<file path="src/rtl/dmem_responder.sv">
// Single-outstanding data-memory responder for a 16-bit CPU memory stage.
// Requests are sampled only at accept; the response appears LATENCY edges later and holds until taken.
module dmem_responder #(
  parameter int ADDR_W  = 8,
  parameter int DATA_W  = 16,
  parameter int DEPTH   = 256,
  parameter int LATENCY = 2
) (
  input  logic              clk,
  input  logic              rst,
  input  logic              req_valid,
  output logic              req_ready,
  input  logic              req_we,
  input  logic [ADDR_W-1:0] req_addr,
  input  logic [DATA_W-1:0] req_wdata,
  output logic              rsp_valid,
  input  logic              rsp_ready,
  output logic [DATA_W-1:0] rsp_rdata,
  output logic              rsp_err
);

  localparam int              IDX_W     = (DEPTH > 1) ? $clog2(DEPTH) : 1;
  localparam logic [ADDR_W:0] DEPTH_LIM = (ADDR_W + 1)'(DEPTH);
  localparam logic [3:0]      WAIT_LOAD = (LATENCY >= 2) ? 4'(LATENCY - 2) : 4'd0;

  typedef enum logic [1:0] {
    IDLE,
    WAIT,
    RESP
  } state_t;

  state_t            state;
  state_t            state_next;
  logic [3:0]        count;
  logic [3:0]        count_next;
  logic              accept;
  logic              in_range;
  logic [IDX_W-1:0]  mem_idx;
  logic [DATA_W-1:0] mem [DEPTH];
  logic [DATA_W-1:0] rd_data;
  logic              rdata_en;
  logic              err;

  assign req_ready = (state == IDLE);
  assign rsp_valid = (state == RESP);
  assign accept    = req_valid & req_ready;
  assign in_range  = ({1'b0, req_addr} < DEPTH_LIM);
  assign mem_idx   = req_addr[IDX_W-1:0];

  always_ff @(posedge clk or posedge rst) begin
    if (rst) begin
      state <= IDLE;
      count <= 4'd0;
    end else begin
      state <= state_next;
      count <= count_next;
    end
  end

  always_comb begin
    state_next = state;
    count_next = count;
    case (state)
      IDLE: begin
        if (accept) begin
          if (LATENCY == 1) begin
            state_next = RESP;
          end else begin
            state_next = WAIT;
            count_next = WAIT_LOAD;
          end
        end
      end
      WAIT: begin
        if (count == 4'd0) begin
          state_next = RESP;
        end else begin
          count_next = count - 4'd1;
        end
      end
      RESP: begin
        if (rsp_ready) begin
          state_next = IDLE;
        end
      end
      default: begin
        state_next = IDLE;
        count_next = 4'd0;
      end
    endcase
  end

  // Storage carries no reset so it maps onto block RAM and survives rst.
  always_ff @(posedge clk) begin
    if (accept && in_range) begin
      if (req_we) begin
        mem[mem_idx] <= req_wdata;
      end else begin
        rd_data <= mem[mem_idx];
      end
    end
  end

  // rdata_en masks the unreset RAM output register so stores, errors and reset read as zero.
  always_ff @(posedge clk or posedge rst) begin
    if (rst) begin
      rdata_en <= 1'b0;
      err      <= 1'b0;
    end else if (accept) begin
      rdata_en <= in_range & ~req_we;
      err      <= ~in_range;
    end else if ((state == RESP) && rsp_ready) begin
      rdata_en <= 1'b0;
      err      <= 1'b0;
    end
  end

  assign rsp_rdata = rdata_en ? rd_data : '0;
  assign rsp_err   = err;

endmodule

</file>
<file path="config.mk">
export PLATFORM = asap7
export DESIGN_NAME = dmem_responder
export DESIGN_NICKNAME = d
export VERILOG_FILES = /design/src/rtl/dmem_responder.sv
export SDC_FILE = /design/constraint.sdc
export NUM_CORES = 2
export LEC_CHECK = 0
export ABC_AREA = 0
export BUFFER_PORTS_ARGS = -buffer_cell BUFx4_ASAP7_75t_R
export CORE_ASPECT_RATIO = 0.7
export CORE_UTILIZATION = 55
export CORNER = WC
export CTS_BUF_LIST = BUFx2_ASAP7_75t_R
export DETAILED_ROUTE_END_ITERATION = 6
export PLACE_DENSITY_LB_ADDON = 0.1
export SYNTH_ARGS = -nofsm -noshare
export SYNTH_HDL_FRONTEND = slang
export SYNTH_SLANG_ARGS = --single-unit
export TNS_END_PERCENT = 50
</file>
<file path="constraint.sdc">
# times in ps, capacitances in fF
create_clock -name clk -period 933 [get_ports clk]
set_clock_uncertainty 20 [all_clocks]
set_input_delay 233.25 -clock clk [delete_from_list [all_inputs] [get_ports clk]]
set_output_delay 233.25 -clock clk [all_outputs]
set_load 10 [all_outputs]
</file>
<file path="asap7_excerpts/config.mk">
# Some lines of asap7/config.mk
# A value set with ?= is a default, which the design's own settings replace.
export DONT_USE_CELLS          = *x1p*_ASAP7* *xp*_ASAP7*
export DONT_USE_CELLS          += SDF* ICG*
export IO_PLACER_H             ?= M4
export IO_PLACER_V             ?= M5
export MIN_ROUTING_LAYER       ?= M2
export MIN_CLK_ROUTING_LAYER   ?= M4
export MAX_ROUTING_LAYER       ?= M7
</file>
<file path="asap7_excerpts/tech.lef">
# Some lines of asap7/lef/asap7_tech_1x_201209.lef
LAYER M2
  TYPE ROUTING ;
  DIRECTION HORIZONTAL ;
  WIDTH 0.018 ;
  PITCH 0.045 0.036 ;
END M2
LAYER M3
  TYPE ROUTING ;
  DIRECTION VERTICAL ;
  PITCH 0.036 ;
  WIDTH 0.018 ;
END M3
LAYER M4
  TYPE ROUTING ;
  DIRECTION HORIZONTAL ;
  PITCH 0.048 ;
  WIDTH 0.024 ;
END M4
LAYER M5
  TYPE ROUTING ;
  DIRECTION VERTICAL ;
  PITCH 0.048 ;
  WIDTH 0.024 ;
END M5
LAYER M6
  TYPE ROUTING ;
  DIRECTION HORIZONTAL ;
  PITCH 0.064 ;
  WIDTH 0.032 ;
END M6
LAYER M7
  TYPE ROUTING ;
  DIRECTION VERTICAL ;
  PITCH 0.064 ;
  WIDTH 0.032 ;
  TYPE ROUTING ;
  DIRECTION VERTICAL ;
END M7
# Some lines of asap7/lef/asap7sc7p5t_28_R_1x_220121a.lef
SITE asap7sc7p5t
  CLASS CORE ;
  SIZE 0.054 BY 0.270 ;
END asap7sc7p5t
</file>
<file path="asap7_excerpts/setRC.tcl">
# Some lines of asap7/setRC.tcl
# kohm/um and fF/um, for estimates until the routed wires are extracted.
set_layer_rc -layer M2 -resistance 4.62311E-02 -capacitance 1.84542E-01
set_layer_rc -layer M3 -resistance 3.63251E-02 -capacitance 1.53955E-01
set_layer_rc -layer M4 -resistance 2.03083E-02 -capacitance 1.89434E-01
set_layer_rc -layer M5 -resistance 1.93005E-02 -capacitance 1.71593E-01
set_layer_rc -layer M6 -resistance 1.18619E-02 -capacitance 1.76146E-01
set_layer_rc -layer M7 -resistance 1.25311E-02 -capacitance 1.47030E-01
set_wire_rc -signal -resistance 3.23151E-02 -capacitance 1.73323E-01
set_wire_rc -clock -resistance 5.13971E-02 -capacitance 1.44549E-01
</file>
<file path="asap7_excerpts/cells.lib">
/* An excerpt, not the whole library; the values are those that the flow read. Cells: for some kinds
   of gate, the type with the most total area after synthesis. It also covers part of the worst
   setup path after synthesis. Delay tables are given for some arcs of that path, cut to the rows
   and columns near its slews and loads. Where several tables fit an arc's edges, the slowest sets
   its delay; tables that set no delay on this path are left out. All files have the units and
   conditions of the first. Other cells, attributes and tables are omitted. */
/* asap7/lib/NLDM/asap7sc7p5t_AO_RVT_SS_nldm_211120.lib.gz */
library (asap7sc7p5t_AO_RVT_SS_nldm_211120) {
  delay_model : table_lookup;
  capacitive_load_unit (1,ff);
  leakage_power_unit : "1pW";
  time_unit : "1ps";
  voltage_unit : "1V";
  nom_temperature : 100;
  nom_voltage : 0.63;
  operating_conditions (PVT_0P63V_100C) {
    process : 1;
    temperature : 100;
    voltage : 0.63;
  }
  cell (AO21x1_ASAP7_75t_R) {
    area : 0.08748;
    leakage_power () {
      value : 1595.57;
    }
    pin (Y) {
      direction : output;
      function : "(A1 * A2) + (B)";
    }
    pin (A1) {
      direction : input;
      capacitance : 0.514506;
      rise_capacitance : 0.514506;
      fall_capacitance : 0.50706;
    }
    pin (A2) {
      direction : input;
      capacitance : 0.528252;
      rise_capacitance : 0.528014;
      fall_capacitance : 0.528252;
    }
    pin (B) {
      direction : input;
      capacitance : 0.529141;
      rise_capacitance : 0.525341;
      fall_capacitance : 0.529141;
    }
  }
}
/* asap7/lib/NLDM/asap7sc7p5t_INVBUF_RVT_SS_nldm_220122.lib.gz */
library (asap7sc7p5t_INVBUF_RVT_SS_nldm_211120) {
  lu_table_template (delay_template_7x7_x1) {
    variable_1 : input_net_transition;
    variable_2 : total_output_net_capacitance;
  }
  cell (BUFx3_ASAP7_75t_R) {
    area : 0.08748;
    pin (Y) {
      direction : output;
      function : "A";
      timing () {
        related_pin : "A";
        timing_sense : positive_unate;
        timing_type : combinational;
        cell_fall (delay_template_7x7_x1) {
          index_1 ("5, 10, 20, 40, 80");
          index_2 ("2.88, 5.76, 11.52, 23.04");
          values ( \
            "28.1881, 33.8516, 43.8214, 62.7618", \
            "29.8185, 35.4588, 45.4512, 64.3912", \
            "33.4763, 39.1304, 49.1311, 68.0859", \
            "40.4033, 46.0787, 56.0753, 74.8951", \
            "51.3206, 57.2445, 67.4644, 86.3942" \
          );
        }
      }
    }
    pin (A) {
      direction : input;
      capacitance : 0.587707;
      rise_capacitance : 0.587656;
      fall_capacitance : 0.587707;
    }
  }
}
/* asap7/lib/NLDM/asap7sc7p5t_OA_RVT_SS_nldm_211120.lib.gz */
library (asap7sc7p5t_OA_RVT_SS_nldm_211120) {
  lu_table_template (delay_template_7x7_x1) {
    variable_1 : input_net_transition;
    variable_2 : total_output_net_capacitance;
  }
  cell (OA211x2_ASAP7_75t_R) {
    area : 0.11664;
    pin (Y) {
      direction : output;
      function : "(A1 * B * C) + (A2 * B * C)";
      timing () {
        related_pin : "C";
        timing_sense : positive_unate;
        timing_type : combinational;
        when : "(A1 * A2 * B)";
        cell_fall (delay_template_7x7_x1) {
          index_1 ("10, 20");
          index_2 ("1.44, 2.88");
          values ( \
            "56.8892, 63.1709", \
            "60.2558, 66.5479" \
          );
        }
      }
    }
    pin (A1) {
      direction : input;
      capacitance : 0.452518;
      rise_capacitance : 0.450054;
      fall_capacitance : 0.452518;
    }
    pin (A2) {
      direction : input;
      capacitance : 0.481403;
      rise_capacitance : 0.481403;
      fall_capacitance : 0.480953;
    }
    pin (B) {
      direction : input;
      capacitance : 0.364942;
      rise_capacitance : 0.364942;
      fall_capacitance : 0.359935;
    }
    pin (C) {
      direction : input;
      capacitance : 0.375156;
      rise_capacitance : 0.375156;
      fall_capacitance : 0.368269;
    }
  }
  cell (OA31x2_ASAP7_75t_R) {
    area : 0.2187;
    pin (Y) {
      direction : output;
      function : "(A1 * B1) + (A2 * B1) + (A3 * B1)";
      timing () {
        related_pin : "A2";
        timing_sense : positive_unate;
        timing_type : combinational;
        cell_fall (delay_template_7x7_x1) {
          index_1 ("20, 40");
          index_2 ("1.44, 2.88");
          values ( \
            "39.9509, 45.3691", \
            "44.241, 49.5904" \
          );
        }
      }
    }
    pin (A1) {
      direction : input;
      capacitance : 0.82115;
      rise_capacitance : 0.811199;
      fall_capacitance : 0.82115;
    }
    pin (A2) {
      direction : input;
      capacitance : 0.825409;
      rise_capacitance : 0.817764;
      fall_capacitance : 0.825409;
    }
    pin (A3) {
      direction : input;
      capacitance : 1.00409;
      rise_capacitance : 1.00409;
      fall_capacitance : 1.00095;
    }
    pin (B1) {
      direction : input;
      capacitance : 0.466158;
      rise_capacitance : 0.466158;
      fall_capacitance : 0.460457;
    }
  }
}
/* asap7/lib/NLDM/asap7sc7p5t_SEQ_RVT_SS_nldm_220123.lib */
library (asap7sc7p5t_SEQ_RVT_SS_nldm_220123) {
  cell (DFFHQNx1_ASAP7_75t_R) {
    area : 0.2916;
    leakage_power () {
      value : 3148.24;
    }
    pin (QN) {
      direction : output;
      function : "IQN";
    }
    pin (CLK) {
      direction : input;
      capacitance : 0.446638;
      rise_capacitance : 0.446567;
      fall_capacitance : 0.446638;
    }
    pin (D) {
      direction : input;
      capacitance : 0.524726;
      rise_capacitance : 0.524726;
      fall_capacitance : 0.518657;
    }
    ff (IQN,IQNN) {
      clocked_on : "CLK";
      next_state : "!D";
    }
  }
}
/* asap7/lib/NLDM/asap7sc7p5t_SIMPLE_RVT_SS_nldm_211120.lib.gz */
library (asap7sc7p5t_SIMPLE_RVT_SS_nldm_211120) {
  lu_table_template (delay_template_7x7_x1) {
    variable_1 : input_net_transition;
    variable_2 : total_output_net_capacitance;
  }
  cell (AND3x1_ASAP7_75t_R) {
    area : 0.08748;
    pin (Y) {
      direction : output;
      function : "(A * B * C)";
      timing () {
        related_pin : "C";
        timing_sense : positive_unate;
        timing_type : combinational;
        cell_fall (delay_template_7x7_x1) {
          index_1 ("10, 20, 40");
          index_2 ("0.72, 1.44, 2.88");
          values ( \
            "23.9155, 27.985, 35.3525", \
            "27.5578, 31.6213, 39.0076", \
            "34.0864, 38.1808, 45.5834" \
          );
        }
      }
    }
    pin (A) {
      direction : input;
      capacitance : 0.548668;
      rise_capacitance : 0.547046;
      fall_capacitance : 0.548668;
    }
    pin (B) {
      direction : input;
      capacitance : 0.511133;
      rise_capacitance : 0.511133;
      fall_capacitance : 0.501984;
    }
    pin (C) {
      direction : input;
      capacitance : 0.510343;
      rise_capacitance : 0.510343;
      fall_capacitance : 0.499426;
    }
  }
  cell (NOR2x1_ASAP7_75t_R) {
    area : 0.08748;
    leakage_power () {
      value : 1352.53;
    }
    pin (Y) {
      direction : output;
      function : "(!A * !B)";
    }
    pin (A) {
      direction : input;
      capacitance : 0.940205;
      rise_capacitance : 0.913092;
      fall_capacitance : 0.940205;
    }
    pin (B) {
      direction : input;
      capacitance : 0.955654;
      rise_capacitance : 0.955654;
      fall_capacitance : 0.953931;
    }
  }
  cell (OR3x1_ASAP7_75t_R) {
    area : 0.08748;
    pin (Y) {
      direction : output;
      function : "(A) + (B) + (C)";
      timing () {
        related_pin : "A";
        timing_sense : positive_unate;
        timing_type : combinational;
        cell_fall (delay_template_7x7_x1) {
          index_1 ("20, 40");
          index_2 ("0.72, 1.44");
          values ( \
            "43.2267, 48.7517", \
            "48.7704, 54.2611" \
          );
        }
      }
    }
    pin (A) {
      direction : input;
      capacitance : 0.549179;
      rise_capacitance : 0.549179;
      fall_capacitance : 0.548439;
    }
    pin (B) {
      direction : input;
      capacitance : 0.510903;
      rise_capacitance : 0.504309;
      fall_capacitance : 0.510903;
    }
    pin (C) {
      direction : input;
      capacitance : 0.511424;
      rise_capacitance : 0.50249;
      fall_capacitance : 0.511424;
    }
  }
  cell (OR5x1_ASAP7_75t_R) {
    area : 0.11664;
    pin (Y) {
      direction : output;
      function : "(A) + (B) + (C) + (D) + (E)";
      timing () {
        related_pin : "B";
        timing_sense : positive_unate;
        timing_type : combinational;
        cell_fall (delay_template_7x7_x1) {
          index_1 ("5, 10");
          index_2 ("0.72, 1.44, 2.88");
          values ( \
            "63.3531, 70.4435, 81.6111", \
            "64.3206, 71.3741, 82.5929" \
          );
        }
      }
    }
    pin (A) {
      direction : input;
      capacitance : 0.483058;
      rise_capacitance : 0.483058;
      fall_capacitance : 0.480976;
    }
    pin (B) {
      direction : input;
      capacitance : 0.434739;
      rise_capacitance : 0.428503;
      fall_capacitance : 0.434739;
    }
    pin (C) {
      direction : input;
      capacitance : 0.433194;
      rise_capacitance : 0.425076;
      fall_capacitance : 0.433194;
    }
    pin (D) {
      direction : input;
      capacitance : 0.434474;
      rise_capacitance : 0.424912;
      fall_capacitance : 0.434474;
    }
    pin (E) {
      direction : input;
      capacitance : 0.47167;
      rise_capacitance : 0.461119;
      fall_capacitance : 0.47167;
    }
  }
}
</file>
Cells and area after synthesis, for the excerpt's cell types
cells by type
  library cell      number  area (um^2)
  DFFHQNx1          4112    1199.059
  AO21x1            4295    375.727
  NOR2x1            4118    360.243
  OA211x2           1876    218.817
  BUFx3             523     45.752
  AND3x1            57      4.986
  OR3x1             28      2.449
  OA31x2            10      2.187
  OR5x1             9       1.050
  other types (30)  6680    530.143
  all cells         21708   2740.413

Cell delays on the worst setup path before layout
Ideal clock, no wire load.

launch
  path type = in2reg
  arrival at the input port = 233.2 ps

arcs
  library cell  pins   edges       input transition (ps)  load capacitance (fF)  arc delay (ps)  arrival at the output (ps)
  BUFx3         A->Y   fall->fall  0.0                    5.01                   30.8            264.0
  BUFx3         A->Y   fall->fall  24.1                   6.67                   42.1            306.1
  OR3x1         B->Y   fall->fall  29.4                   3.81                   67.2            373.3
  BUFx3         A->Y   fall->fall  48.6                   5.46                   47.9            421.2
  OR3x1         A->Y   fall->fall  26.3                   0.37                   42.3            463.5
  OA211x2       C->Y   fall->fall  15.4                   0.50                   54.6            518.1
  AND3x1        C->Y   fall->fall  19.7                   0.43                   25.8            543.9
  OR5x1         B->Y   fall->fall  10.0                   0.83                   65.3            609.3
  OA31x2        A2->Y  fall->fall  27.3                   0.52                   38.1            647.3

at the end point
  arrival = 647.3 ps
  data required time = 903.2 ps
  path slack = 255.8 ps

==> flow_metrics.py <==
metrics = {
    "placed_design": {
        "io_buffers": 46,
        "dpl_cell_area_um2": 2680,
        "dp_hpwl_um": 43800,
        "dp_slack_ps": 21.4,
        "finalWeightedCongestion": 0.593,
    },
    "critical_path": {
        "end_kind": "output port",
        "reg2regPathDepth": 8,
        "worstPathCellList": "BUFx4f -> NOR2x1 -> BUFx4f",
        "cp_max_fo": 9,
        "worstSetupPathType": "flop to output port",
        "slowest_delay_ps": 114,
        "start_kind": "flop",
        "cp_data_required_time_ps": 680,
        "reg2reg_to": "mem[234][1]",
        "crit_slowest_cell": "DFFASRHQNx1",
        "critPathArrivalTime_ps": 599,
        "cp_common_cell": "BUFx4f",
        "timing.rr.start": "state[1]",
        "reg2reg_setup_slack_ps": 101,
    },
    "sta": {
        "rsz0062_at_grt": "yes",
        "period_share_pct": 91.3,
        "fmax_ghz": 1.17,
        "final_hold_viol_count": 0,
        "tightest_slew_ps": 298,
        "fin_ws_ps": 80.7,
        "hold-worst-slack_ps": 75.7,
        "drv_slew": 0,
        "setup_viol_count_final": 0,
        "post-route-min-period_ps": 852,
        "relSlewSlack_pct": 6.97,
    },
    "cells_and_area": {
        "final_cell_mix": "AO21x1 (4295), NOR2x1 (4118), DFFHQNx1 (4111), NAND2x1 (1995), OA211x2 (1876)",
        "syn_to_final_growth_pct": 1.17,
        "drive_above_1_share_pct": 22.5,
        "fillCellCount": 26400,
        "nNetsFinal": 21300,
        "num_antenna_cells": 0,
        "stdcell_area_um2": 2770,
        "final_common_cell": "AO21x1",
    },
    "synth": {
        "syn_inst": 21700,
        "synth_flop_cell": "DFFHQNx1",
        "synth_area_leaders": "DFFHQNx1 (44%), AO21x1 (14%), NOR2x1 (13%)",
        "yosysSeqAreaShare_pct": 43.9,
        "async_reset_ff_share_pct": 0.170,
        "synth.top_cell.area_share_pct": 43.8,
        "syn_area_um2": 2740,
        "synth_seq_cells": 4119,
        "ys_types": 39,
        "avgSynthCellArea_um2": 0.126,
        "ys_warn_count": 1,
        "synth_top_cell_by_area": "DFFHQNx1",
    },
    "route": {
        "drt_pass1_iterations": 6,
        "vias_per_cell": 8.46,
        "drtIter0Drc": 5490,
        "wirelength_um": 70400,
        "avgRoutedWirePerCell_um": 3.14,
        "ant_nets": 0,
        "vias": 189000,
        "drc": 0,
    },
    "min_path": {
        "min_from": "req_wdata[2]",
        "hold_depth": 6,
        "hold_path.class": "input port to flop",
        "whs_endpoint": "mem[178][2]",
    },
    "power_and_ir_drop": {
        "ir_drop_uv": 1450,
        "p_total_mw": 8.10,
        "pwr_density_cell_nw_per_um2": 2920,
        "p_leak_nw": 32800,
    },
    "clock_tree": {
        "numCtsBuffers": 693,
        "clk_pin_slew_ps": 45,
        "htree_levels": 6,
        "cts_tree": "built",
        "root_buffer": "BUFx2",
        "clock_sinks": 4119,
        "cts_buffer_depth": 4,
        "clk_latency_ps": 360,
    },
    "floorplan": {
        "die_h_um": 61.1,
        "coreArea_um2": 4960,
        "ioPinCount": 48,
        "dieArea_um2": 5270,
        "die_x_um": 86.4,
        "num_rows": 218,
        "initial_utilization_pct": 55.2,
    },
    "global_routing": {
        "grt_pass1_wl_um": 99400,
        "grt_pass1_vias": 157000,
        "grt_max_degree": 84,
        "grt-ovfl-total": 0,
        "grtUsageTotal_pct": 15.3,
    },
    "flow_run": {
        "cap_violations": 0,
    },
    "outcome": {
        "outcome": "completed",
    },
}
flip-flops by register name, summed over array words and instances, names as in the netlist:
register / cells
mem: 4096
rd_data: 16
count: 4
state: 2
rdata_en: 1
routing by layer:
metal	GRT usage [%]	routed length [um]
M2	39.7	28400
M3	26.5	29200
M4	7.10	11200
M5	2.29	1530
M6	0.0242	20
M7	0	8
worst max-delay path: cells and delay by family (launching register included):
family,cells,cell delay (ps)
buffers and inverters,2,104
flip-flops,1,114
AND/OR/NAND/NOR,1,31
logic make-up (layout without fill, tap and decap cells):
kind of cell           after synthesis  in the layout  share of synthesized area (%)
XOR/XNOR                             1              1                        0.00585
buffers and inverters             3973           3890                           9.01
AND/OR/NAND/NOR                   6732           6732                           21.8
flip-flops                        4119           4119                           43.9
AO/OA/AOI/OAI                     6881           6881                           25.3
other                                2              8                        0.00319
stage by stage:
stage | std cells | utilization, % | setup TNS [ps]
2_1_floorplan | 21700 | - | 0
3_3_place_gp | 21200 | 54.1 | 0
3_5_place_dp | 21200 | 54.1 | 0
4_1_cts | 22400 | 55.8 | 0
5_1_grt | 22400 | 55.9 | -2.37
6_report | 22400 | 55.9 | 0
where the power goes:
part / switching, mW / internal (mW)
combinational: 0.546 / 0.544
sequential: 0.177 / 4.48
clock: 1.49 / 0.830
total: 2.21 / 5.85
synth_stat cells (57+ instances only):
| cell type | n |
|---|---|
| AO21x1 | 4295 |
| BUFx2 | 1507 |
| OR2x2 | 133 |
| NAND2x1 | 1995 |
| INVx1 | 1875 |
| AND4x1 | 74 |
| AND2x4 | 107 |
| NOR2x1 | 4118 |
| OAI21x1 | 128 |
| BUFx3 | 523 |
| OA33x2 | 442 |
| AND3x1 | 57 |
| AND2x2 | 181 |
| DFFHQNx1 | 4112 |
| OA211x2 | 1876 |
how the worst max path moves through the flow:
stage / startpoint / to / slack [ps] / depth (start not counted)
CTS: state[1] / rsp_valid / 12 / 3
global placement: req_addr[1] / rd_data[6] / 29 / 10
floorplan: req_addr[3] / rd_data[2] / 256 / 9
global route: rdata_en / rsp_rdata[1] / -1 / 3
detailed placement: req_addr[0] / rd_data[1] / 21 / 9
finish: rdata_en / rsp_rdata[6] / 81 / 3
repair_timing:
action,in CTS,in global routing
endpoints found under the setup margin,12,17
cloned,0,0
setup buffers,1,5
hold buffers,105,21
hold endpoints to repair,1640,322
final cells by class:
type	instances	area (um^2)	share of cell area (%)
Sequential cell	4119	1200	43.3
Inverter	1879	82.4	2.97
Clock buffer	965	70.3	2.54
Multi-Input combinational cell	13600	1290	46.6
Clock inverter	128	7.89	0.285
Timing Repair Buffer	918	95.7	3.45
Tie cell	8	0.350	0.0126
Tap cell	766	22.3	0.806
No activity file was read; power rests on OpenSTA's default activity.
